## src/rtl/mod_reduce_seq_if.sv

```systemverilog
// Valid/ready bundle between the multiplier stage and the modular reducer.
// master: product source and result consumer; slave: mod_reduce_seq.
interface mod_reduce_seq_if #(
    parameter int mul_size = 56
);
    logic                    in_valid;
    logic                    in_ready;
    logic [2*mul_size-1:0]   dividend;
    logic [mul_size-1:0]     divisor;
    logic                    out_valid;
    logic                    out_ready;
    logic [mul_size-1:0]     quotient;
    logic [mul_size-1:0]     remainder;
    logic                    err;

    modport master (
        output in_valid,
        output dividend,
        output divisor,
        output out_ready,
        input  in_ready,
        input  out_valid,
        input  quotient,
        input  remainder,
        input  err
    );

    modport slave (
        input  in_valid,
        input  dividend,
        input  divisor,
        input  out_ready,
        output in_ready,
        output out_valid,
        output quotient,
        output remainder,
        output err
    );
endinterface

```

## src/rtl/mod_reduce_seq.sv

```systemverilog
// Sequential restoring divider: 2*mul_size-bit product / mul_size-bit modulus.
// Ports: clk, rst_n (async low), bus (slave: in_valid/in_ready/dividend/divisor,
// out_valid/out_ready/quotient/remainder/err). Define RADIX4_EN for 2 steps/cycle.
module mod_reduce_seq #(
    parameter int mul_size = 56
) (
    input  logic             clk,
    input  logic             rst_n,
    mod_reduce_seq_if.slave  bus
);
    localparam int W  = mul_size;
    localparam int CW = $clog2(W + 1);

`ifdef RADIX4_EN
    localparam int STEP = 2;
`else
    localparam int STEP = 1;
`endif

    typedef enum logic [1:0] {
        IDLE,
        RUN,
        DONE
    } state_t;

    state_t          state_q, state_d;
    logic [W-1:0]    lo_q, lo_d;
    logic [W-1:0]    dsr_q, dsr_d;
    logic [W-1:0]    r_q, r_d;
    logic [W-1:0]    q_q, q_d;
    logic [W-1:0]    quo_q, quo_d;
    logic [W-1:0]    rem_q, rem_d;
    logic            err_q, err_d;
    logic [CW-1:0]   cnt_q, cnt_d;

    logic [W-1:0]    step_r;
    logic [W-1:0]    step_q;
    logic [W-1:0]    step_lo;
    logic            last;
    logic            bad_in;

    // One restoring step; returns {quotient bit, new partial remainder}.
    // t is W+1 bits wide so the shifted-out MSB of r takes part in the compare.
    function automatic logic [W:0] rstep(
        input logic [W-1:0] r,
        input logic         b,
        input logic [W-1:0] d
    );
        logic [W:0] t;
        t = {r, b};
        if (t >= {1'b0, d}) begin
            t = t - {1'b0, d};
            return {1'b1, t[W-1:0]};
        end
        return {1'b0, t[W-1:0]};
    endfunction

`ifdef RADIX4_EN
    logic [W:0] s1, s2;
    always_comb begin
        s1      = rstep(r_q, lo_q[W-1], dsr_q);
        s2      = rstep(s1[W-1:0], lo_q[W-2], dsr_q);
        step_r  = s2[W-1:0];
        step_q  = (q_q << 2) | W'({s1[W], s2[W]});
        step_lo = lo_q << 2;
        last    = (cnt_q == CW'(W - 2));
    end
`else
    logic [W:0] s1;
    always_comb begin
        s1      = rstep(r_q, lo_q[W-1], dsr_q);
        step_r  = s1[W-1:0];
        step_q  = (q_q << 1) | W'(s1[W]);
        step_lo = lo_q << 1;
        last    = (cnt_q == CW'(W - 1));
    end
`endif

    // Covers divisor==0 too: the upper half is always >= 0.
    assign bad_in = (bus.dividend[2*W-1:W] >= bus.divisor);

    always_comb begin
        state_d = state_q;
        lo_d    = lo_q;
        dsr_d   = dsr_q;
        r_d     = r_q;
        q_d     = q_q;
        quo_d   = quo_q;
        rem_d   = rem_q;
        err_d   = err_q;
        cnt_d   = cnt_q;

        unique case (state_q)
            IDLE: begin
                if (bus.in_valid) begin
                    if (bad_in) begin
                        err_d   = 1'b1;
                        quo_d   = '0;
                        rem_d   = '0;
                        state_d = DONE;
                    end else begin
                        err_d   = 1'b0;
                        lo_d    = bus.dividend[W-1:0];
                        r_d     = bus.dividend[2*W-1:W];
                        dsr_d   = bus.divisor;
                        q_d     = '0;
                        cnt_d   = '0;
                        state_d = RUN;
                    end
                end
            end
            RUN: begin
                r_d   = step_r;
                q_d   = step_q;
                lo_d  = step_lo;
                cnt_d = cnt_q + CW'(STEP);
                if (last) begin
                    quo_d   = step_q;
                    rem_d   = step_r;
                    state_d = DONE;
                end
            end
            DONE: begin
                if (bus.out_ready) begin
                    state_d = IDLE;
                end
            end
            default: begin
                state_d = IDLE;
            end
        endcase
    end

    always_ff @(posedge clk or negedge rst_n) begin
        if (!rst_n) begin
            state_q <= IDLE;
            lo_q    <= '0;
            dsr_q   <= '0;
            r_q     <= '0;
            q_q     <= '0;
            quo_q   <= '0;
            rem_q   <= '0;
            err_q   <= 1'b0;
            cnt_q   <= '0;
        end else begin
            state_q <= state_d;
            lo_q    <= lo_d;
            dsr_q   <= dsr_d;
            r_q     <= r_d;
            q_q     <= q_d;
            quo_q   <= quo_d;
            rem_q   <= rem_d;
            err_q   <= err_d;
            cnt_q   <= cnt_d;
        end
    end

    assign bus.in_ready  = (state_q == IDLE);
    assign bus.out_valid = (state_q == DONE);
    assign bus.quotient  = quo_q;
    assign bus.remainder = rem_q;
    assign bus.err       = err_q;
endmodule

```

## src/flat_wrapper.sv

```systemverilog
// flat-port wrapper written by rule: the top's interface ports become plain ports
module mod_reduce_seq_flat 
#(
    parameter int mul_size = 56
)
  (clk, rst_n, bus_in_valid, bus_dividend, bus_divisor, bus_out_ready, bus_in_ready, bus_out_valid, bus_quotient, bus_remainder, bus_err);
  mod_reduce_seq_if #(.mul_size(mul_size)) bus_i ();
  input  logic clk;
  input  logic rst_n;
  input wire logic [$bits(bus_i.in_valid)-1:0] bus_in_valid;
  input wire logic [$bits(bus_i.dividend)-1:0] bus_dividend;
  input wire logic [$bits(bus_i.divisor)-1:0] bus_divisor;
  input wire logic [$bits(bus_i.out_ready)-1:0] bus_out_ready;
  output wire logic [$bits(bus_i.in_ready)-1:0] bus_in_ready;
  output wire logic [$bits(bus_i.out_valid)-1:0] bus_out_valid;
  output wire logic [$bits(bus_i.quotient)-1:0] bus_quotient;
  output wire logic [$bits(bus_i.remainder)-1:0] bus_remainder;
  output wire logic [$bits(bus_i.err)-1:0] bus_err;
  assign bus_i.in_valid = bus_in_valid;
  assign bus_i.dividend = bus_dividend;
  assign bus_i.divisor = bus_divisor;
  assign bus_i.out_ready = bus_out_ready;
  assign bus_in_ready = bus_i.in_ready;
  assign bus_out_valid = bus_i.out_valid;
  assign bus_quotient = bus_i.quotient;
  assign bus_remainder = bus_i.remainder;
  assign bus_err = bus_i.err;
  mod_reduce_seq #(.mul_size(mul_size)) u_core (.clk(clk), .rst_n(rst_n), .bus(bus_i));
endmodule
```

## config.mk

```make
export PLATFORM = asap7
export DESIGN_NAME = mod_reduce_seq_flat
export DESIGN_NICKNAME = d
export VERILOG_FILES = /design/src/rtl/mod_reduce_seq_if.sv /design/src/rtl/mod_reduce_seq.sv /design/src/flat_wrapper.sv
export SDC_FILE = /design/constraint.sdc
export NUM_CORES = 1
export LEC_CHECK = 0
export BUFFER_PORTS_ARGS = -buffer_cell BUFx2_ASAP7_75t_R
export CAP_MARGIN = 20
export CORE_AREA = 1.5 1.5 30.1 30.3
export CORNER = TC
export CTS_BUF_LIST = BUFx4_ASAP7_75t_R BUFx8_ASAP7_75t_R
export CTS_CLUSTER_DIAMETER = 25
export CTS_CLUSTER_SIZE = 14
export DETAILED_ROUTE_END_ITERATION = 8
export DIE_AREA = 0 0 31.6 31.8
export GPL_ROUTABILITY_DRIVEN = 0
export HOLD_SLACK_MARGIN = 3.0
export PLACE_DENSITY = 0.65
export SYNTH_ARGS = -nofsm -noshare
export SYNTH_HDL_FRONTEND = slang
export SYNTH_SLANG_ARGS = --single-unit
```

## constraint.sdc

```tcl
# times in ps, capacitances in fF
create_clock -name clk -period 500 [get_ports clk]
set_input_delay 100 -clock clk [delete_from_list [all_inputs] [get_ports clk]]
set_output_delay 100 -clock clk [all_outputs]
set_load 0.5 [all_outputs]
```

==> flow_metrics.env, run 1 <==
export IMPL_outcome="finished clean"
export IMPL_placementRows=106
export IMPL_critical_path_peak_fanout=6
export IMPL_coreArea_um2=818
export IMPL_worst_ep_arrival_ps=558
export IMPL_cp_end_kind="register"
export IMPL_synthTopCellsByArea="DFFASRHQNx1_ASAP7_75t_R, XNOR2x2_ASAP7_75t_R, AND2x2_ASAP7_75t_R"
export IMPL_max_cap_viols=0
export IMPL_antenna_left=0
export IMPL_first_global_vias=22112
export IMPL_timing_fmax_mhz=2050
export IMPL_multi_input_comb_area_um2=170
export IMPL_route_vias_total=24528
export IMPL_avgSynthCellArea_um2=0.144
export IMPL_drv_slew=0
export IMPL_synth_seq_area_share=0.402
export IMPL_totalNegativeSetupSlack_ps=0
export IMPL_hold_path_class="input pin to asynchronous set/reset pin"
export IMPL_layout_drive_gt1_share=0.392
export IMPL_synth_top_flop_cell="DFFASRHQNx1_ASAP7_75t_R"
export IMPL_synth_top_area_share=0.402
export IMPL_largest_net_degree_at_the_start_of_global_routing=136
export IMPL_clkLatencyLatePin_ps=93
export IMPL_hold_ws_ps=11.4
export IMPL_timing_hold_violations_final=0
export IMPL_layout_area_overhead_vs_synth_pct=16.2
export IMPL_dieWidth_um=31.6
export IMPL_die_area_um2=1000
export IMPL_routed_wirelength_um=8430
export IMPL_ys_top_cells_by_count="DFFASRHQNx1_ASAP7_75t_R, INVx1_ASAP7_75t_R, AND2x2_ASAP7_75t_R"
export IMPL_wire_length_of_the_first_global_routing_pass_um=12700
export IMPL_cts_setup_buffers=0
export IMPL_detailed_place_hpwl_um=6640
export IMPL_starting_utilization_of_the_core_area=0.397
export IMPL_detail_route_wirelength_m2_um=3140
export IMPL_clockBufferDepth=3
export IMPL_antenna_cells=0
export IMPL_synth_cell_area_um2=324
export IMPL_clk_root_buffer_cell="BUFx8_ASAP7_75t_R"
export IMPL_category_of_the_critical_setup_timing_path="register to register"
export IMPL_cp_start_kind="register"
export IMPL_cts_made_buffers=28
export IMPL_total_power_w=0.00569
export IMPL_drc_violations=0
export IMPL_crit_start="u_core.dsr_q[0]"
export IMPL_worstPathRequired_ps=570
export IMPL_firstDrtPassIters=4
export IMPL_nets=3086
export IMPL_seq_area_um2=130
export IMPL_design_portCount=287
export IMPL_drt_vias_per_instance=7.72
export IMPL_power_static_leakage_nw=263
export IMPL_final_setup_fails=0
export IMPL_fillers=4186
export IMPL_vdd_ir_drop_worst_mv=5.08
export IMPL_die_height_um=31.8
export IMPL_synthDominantAreaCellType="DFFASRHQNx1_ASAP7_75t_R"
export IMPL_worst_setup_skew_after_layout_ps=8.28
export IMPL_avgRoutedWirePerCell_um=2.65
export IMPL_post_cts_hold_buffer_count=0
export IMPL_finalCriticalPeriod_ps=488
export IMPL_unrepaired_setup_endpoints_after_global_routing="false"
export IMPL_post_synth_inst_count=2245
export IMPL_m4RoutedLength_um=918
export IMPL_m3_wire_length_um=4080
export IMPL_slew_headroom=0.0448
export IMPL_tritoncts_clock_tree="built"
export IMPL_ys_ff_latch=344
export IMPL_pwr_density_cell_nw_per_um2=15100
export IMPL_cts_sinks=344
export IMPL_synth_most_common_cell="DFFASRHQNx1_ASAP7_75t_R"
export IMPL_synth_async_reset_ratio=1.00
export IMPL_crit_reg2reg_launch="u_core.dsr_q[0]"
export IMPL_clock_pin_transition_on_the_worst_setup_and_hold_timing_paths_ps=20
export IMPL_timing_worst_slew_pin_value_ps=306
export IMPL_globalRoute_totalOverflow=0
export IMPL_buffer_ports_inserted=286
export IMPL_post_synth_num_cell_types=51
export IMPL_ctsResizeCount=0
export IMPL_grt_total_usage=0.0977
export IMPL_drt_first_iter_violations=747
export IMPL_htree_num_levels=1
export IMPL_final_min_period_over_clock_period=0.976
export IMPL_total_number_of_yosys_warnings=1
sequential cells by signal (all words and copies together), names as in the netlist:
name                  flops
u_core.bus.quotient      56
u_core.r_q               56
u_core.lo_q              56
u_core.q_q               55
u_core.bus.err            1
u_core.state_q            2
u_core.cnt_q              6
u_core.bus.remainder     56
u_core.dsr_q             56
placed cells by master (no fill, tap or decap), drive strengths merged, types with 3 or more instances in the layout:
master,synthesis,layout
AND2,211,211
AND3,79,79
AND4,25,25
AO21,181,181
AO211,4,4
AO22,27,27
AO221,46,46
AO222,81,81
AO31,7,7
AO32,17,17
AOI21,25,25
AOI211,4,4
AOI221,4,4
BUF,124,447
DFFASRHQN,344,344
INV,314,315
MAJ,29,29
NAND2,42,42
NAND3,4,4
NOR2,57,57
NOR3,5,5
OA21,75,75
OA211,69,69
OA22,3,3
OA222,4,4
OA31,16,16
OAI21,78,78
OAI22,56,56
OR2,33,33
OR3,100,100
OR4,8,8
OR5,3,3
TIEHI,1,344
XNOR2,145,145
XOR2,19,19
critical path, stage by stage (launching register included):
cell	delay, ps
DFFASRHQNx1_ASAP7_75t_R	71
INVx2_ASAP7_75t_R	17
AND2x2_ASAP7_75t_R	24
FAx1_ASAP7_75t_R	25
MAJx2_ASAP7_75t_R	37
AO221x1_ASAP7_75t_R	33
AND3x1_ASAP7_75t_R	20
AO221x1_ASAP7_75t_R	39
AO21x1_ASAP7_75t_R	31
BUFx3_ASAP7_75t_R	28
AO211x2_ASAP7_75t_R	28
XOR2x2_ASAP7_75t_R	36
AND3x1_ASAP7_75t_R	25
OA21x2_ASAP7_75t_R	27
AO221x1_ASAP7_75t_R	23
per-stage QoR:
stage               utilization  cell area [um^2]  setup WS [ps]  instances
floorplan                     -               339           38.3       2588
global placement          0.454               371          -14.5       3149
detailed placement        0.454               371          -19.8       3149
CTS                       0.461               377           10.2       3179
global route              0.461               377           1.21       3179
finish                    0.461               377           11.8       3179
cells by family after synthesis:
| family | after synthesis | share of synthesized area |
|---|---|---|
| xor+xnor | 164 | 0.0824 |
| simple gates | 569 | 0.159 |
| other cells | 1 | 0.000135 |
| fa+ha+maj | 30 | 0.0124 |
| flops | 344 | 0.402 |
| compound gates | 699 | 0.269 |
| buf+inv | 438 | 0.0745 |
worst paths after layout:
path | slack (ps) | depth (start not counted) | to
min in group clk | 29 | 2 | u_core.lo_q[0]
min reg2reg | 56 | 1 | u_core.bus.quotient[24]
max in group asynchronous | 300 | 2 | u_core.bus.remainder[0]
min | 11 | 1 | u_core.bus.quotient[46]
max reg2reg | 12 | 14 | u_core.r_q[46]
max | 12 | 14 | u_core.r_q[46]
final cells by class:
cell class / instances / area share
Timing Repair Buffer: 419 / 0.0924
Inverter: 314 / 0.0368
Sequential cell: 344 / 0.346
Tie cell: 344 / 0.0399
Multi-Input combinational cell: 1462 / 0.450
Clock buffer: 28 / 0.0130
Tap cell: 266 / 0.0206
Clock inverter: 2 / 0.00120
power breakdown:
part	internal (W)	switching [W]
sequential	0.00103	0.000240
combinational	0.00202	0.00195
clock	0.000194	0.000261
layer usage:
layer,track usage,vias up,share of wire
M7,0,-,0
M6,0,0,0
M5,0.0178,2,0.035
M4,0.0277,239,0.11
M3,0.200,1623,0.48
M2,0.230,13851,0.37
M1,-,8813,-
Note: power is estimated with default switching activity, not from simulation.
==> inputs of run 2 (changes only) <==
--- a/config.mk
+++ b/config.mk
@@ -5,7 +5,6 @@
 export SDC_FILE = /design/constraint.sdc
 export NUM_CORES = 1
 export LEC_CHECK = 0
-export BUFFER_PORTS_ARGS = -buffer_cell BUFx2_ASAP7_75t_R
 export CAP_MARGIN = 20
 export CORE_AREA = 1.5 1.5 30.1 30.3
 export CORNER = TC
@@ -14,9 +13,10 @@
 export CTS_CLUSTER_SIZE = 14
 export DETAILED_ROUTE_END_ITERATION = 8
 export DIE_AREA = 0 0 31.6 31.8
+export DONT_BUFFER_PORTS = 1
 export GPL_ROUTABILITY_DRIVEN = 0
 export HOLD_SLACK_MARGIN = 3.0
-export PLACE_DENSITY = 0.65
+export PLACE_DENSITY = 0.62
 export SYNTH_ARGS = -nofsm -noshare
 export SYNTH_HDL_FRONTEND = slang
 export SYNTH_SLANG_ARGS = --single-unit
==> run 2 against run 1 <==
Effect of this change:
- the run now ends with max-slew violations unresolved
- register-to-register slack about the same
- wire length up 0.65%
- worst setup slack worse by 0.73 ps
- count of clock-buffer cells in the layout unchanged
- first-iteration DRC count down 9.1%
- via count down 5.0%
- flip-flop and latch count unchanged
- sequential power about the same
- critical path type unchanged
- critical endpoint is now u_core.r_q[23]
==> flow_metrics.env, run 2 (synthesis results as in run 1) <==
export IMPL_outcome="finished with violations"
export IMPL_violations="max-slew violations"
export IMPL_critical_path_peak_fanout=27
export IMPL_cts_made_buffers=28
export IMPL_layout_cells_non_filler=2863
export IMPL_power_static_leakage_nw=235
export IMPL_finalCriticalPeriod_ps=489
export IMPL_slowest_delay_ps=77
export IMPL_pwr_density_cell_nw_per_um2=15900
export IMPL_layout_drive_gt1_share=0.318
export IMPL_drc_violations=0
export IMPL_gr_usage_m3=0.191
export IMPL_die_area_um2=1000
export IMPL_worstPathBufferInverterCount=2
export IMPL_design_portCount=287
export IMPL_vdd_ir_drop_worst_mv=5.27
export IMPL_cts_sinks=344
export IMPL_drt_vias_per_instance=8.14
export IMPL_critical_path_top_cell_by_count="AO21x1_ASAP7_75t_R"
export IMPL_layout_area_overhead_vs_synth_pct=8.99
export IMPL_path_depth=12
export IMPL_grt_total_usage=0.0973
export IMPL_firstDrtPassIters=4
export IMPL_category_of_the_critical_setup_timing_path="register to register"
export IMPL_nets=2770
export IMPL_worst_path_dominant_cell_family="compound AO/OA/AOI/OAI gates"
export IMPL_crit_path_end="u_core.r_q[23]"
export IMPL_final_min_period_over_clock_period=0.978
export IMPL_placementRows=106
export IMPL_totalNegativeSetupSlack_ps=0
export IMPL_timing_fmax_mhz=2050
export IMPL_die_height_um=31.8
export IMPL_clock_pin_transition_on_the_worst_setup_and_hold_timing_paths_ps=20
export IMPL_detailed_place_hpwl_um=6560
export IMPL_largest_net_degree_at_the_start_of_global_routing=212
export IMPL_htree_num_levels=1
export IMPL_max_cap_viols=0
export IMPL_timing_hold_violations_final=0
export IMPL_crit_start="u_core.r_q[10]"
export IMPL_antenna_left=0
export IMPL_timing_worst_slew_pin_value_ps=505
export IMPL_mostFrequentLayoutCells="DFFASRHQNx1_ASAP7_75t_R, TIEHIx1_ASAP7_75t_R, INVx1_ASAP7_75t_R"
export IMPL_clkLatencyLatePin_ps=94
export IMPL_avgRoutedWirePerCell_um=2.96
export IMPL_crit_path_top_delay_cell="DFFASRHQNx1_ASAP7_75t_R"
export IMPL_worstPathRequired_ps=583
export IMPL_routed_wirelength_um=8480
export IMPL_tritoncts_clock_tree="built"
export IMPL_dieWidth_um=31.6
export IMPL_grt_most_used_layer="M2"
export IMPL_clk_root_buffer_cell="BUFx8_ASAP7_75t_R"
export IMPL_buffer_ports_inserted=0
export IMPL_antenna_cells=0
export IMPL_grt_use_m2=0.222
export IMPL_postPlaceCellArea_um2=345
export IMPL_drv_slew=88
export IMPL_globalRoute_totalOverflow=0
export IMPL_first_global_vias=20816
export IMPL_cp_end_kind="register"
export IMPL_drt_first_iter_violations=679
export IMPL_coreArea_um2=818
export IMPL_unrepaired_setup_endpoints_after_global_routing="false"
export IMPL_final_setup_fails=0
export IMPL_hold_path_class="input pin to register"
export IMPL_worst_path_cell_trace="INVx2, OA211x2, AO21x1, AO21x1, AO32x1, OR2x2, AO21x2, OA21x2, BUFx6f, NAND2x2, XNOR2x2, AO222x2"
export IMPL_final_cell_area_um2=353
export IMPL_wire_length_of_the_first_global_routing_pass_um=12400
export IMPL_rrSetupSlack_ps=11
export IMPL_worst_ep_arrival_ps=571
export IMPL_reg2reg_to="u_core.r_q[23]"
export IMPL_worst_setup_skew_after_layout_ps=9.49
export IMPL_slew_headroom=-0.579
export IMPL_clockBufferDepth=3
export IMPL_cp_start_kind="register"
export IMPL_crit_reg2reg_launch="u_core.r_q[10]"
export IMPL_grt_m4_usage=0.0332
export IMPL_starting_utilization_of_the_core_area=0.397
export IMPL_route_vias_total=23312
export IMPL_reg2regPathDepth=12
export IMPL_placed_cells_incl_taps=2804
[run 2: cell types whose count changed in the layout (fill, tap and decap cells not counted), sizes merged]
| cell | change |
|---|---|
| CKINVDC | -1 |
| INV | +1 |
| BUF | -316 |
[run 2: what timing repair did]
item,4_1_cts,5_1_grt
setup endpoints to repair,0,15
hold buffers,13,5
setup buffers,0,10
endpoints found under the hold margin,145,5
[run 2: cell type report]
type	instances	area (um^2)
Inverter	314	13.9
Sequential cell	344	130
Tap cell	266	7.76
Timing Repair Buffer	103	11.5
Fill cell	4061	464
Multi-Input combinational cell	1462	170
Tie cell	344	15.0
Clock inverter	2	0.190
Clock buffer	28	4.90
[run 2: where the power goes]
group	switching [W]	internal, W
sequential	0.000235	0.00103
clock	0.000263	0.000193
combinational	0.00194	0.00196
[run 2: how the worst min path moves through the flow]
stage | start | end | slack, ps | depth (start not counted)
final | bus_dividend[88] | u_core.r_q[32] | 11 | 2
after global routing | bus_divisor[49] | u_core.dsr_q[49] | 3 | 1
after CTS | bus_divisor[13] | u_core.dsr_q[13] | 3 | 1
after detailed placement | u_core.bus.quotient[50] | u_core.bus.quotient[50] | 56 | 1
after global placement | u_core.bus.quotient[54] | u_core.bus.quotient[54] | 56 | 1
after floorplan | u_core.bus.quotient[21] | u_core.bus.quotient[21] | 55 | 1
[run 2: routing by layer]
layer	routed length [um]	share of wire	up-vias
M1	-	-	8179
M2	3060	0.36	13242
M3	3940	0.46	1615
M4	1020	0.12	272
M5	461	0.054	4
M6	0	0	0
M7	0	0	-
[run 2: per-stage QoR]
stage / setup slack [ps] / hold slack, ps / utilization / power, W
6_report: 11.1 / 11.1 / 0.432 / 0.00562
2_1_floorplan: 38.3 / 54.8 / - / 0.00462
5_1_grt: 0.619 / 3.41 / 0.432 / 0.00582
3_5_place_dp: 7.84 / 56.4 / 0.423 / 0.00512
4_1_cts: 1.42 / 3.11 / 0.430 / 0.00559
3_3_place_gp: 11.5 / 56.4 / 0.423 / 0.00510
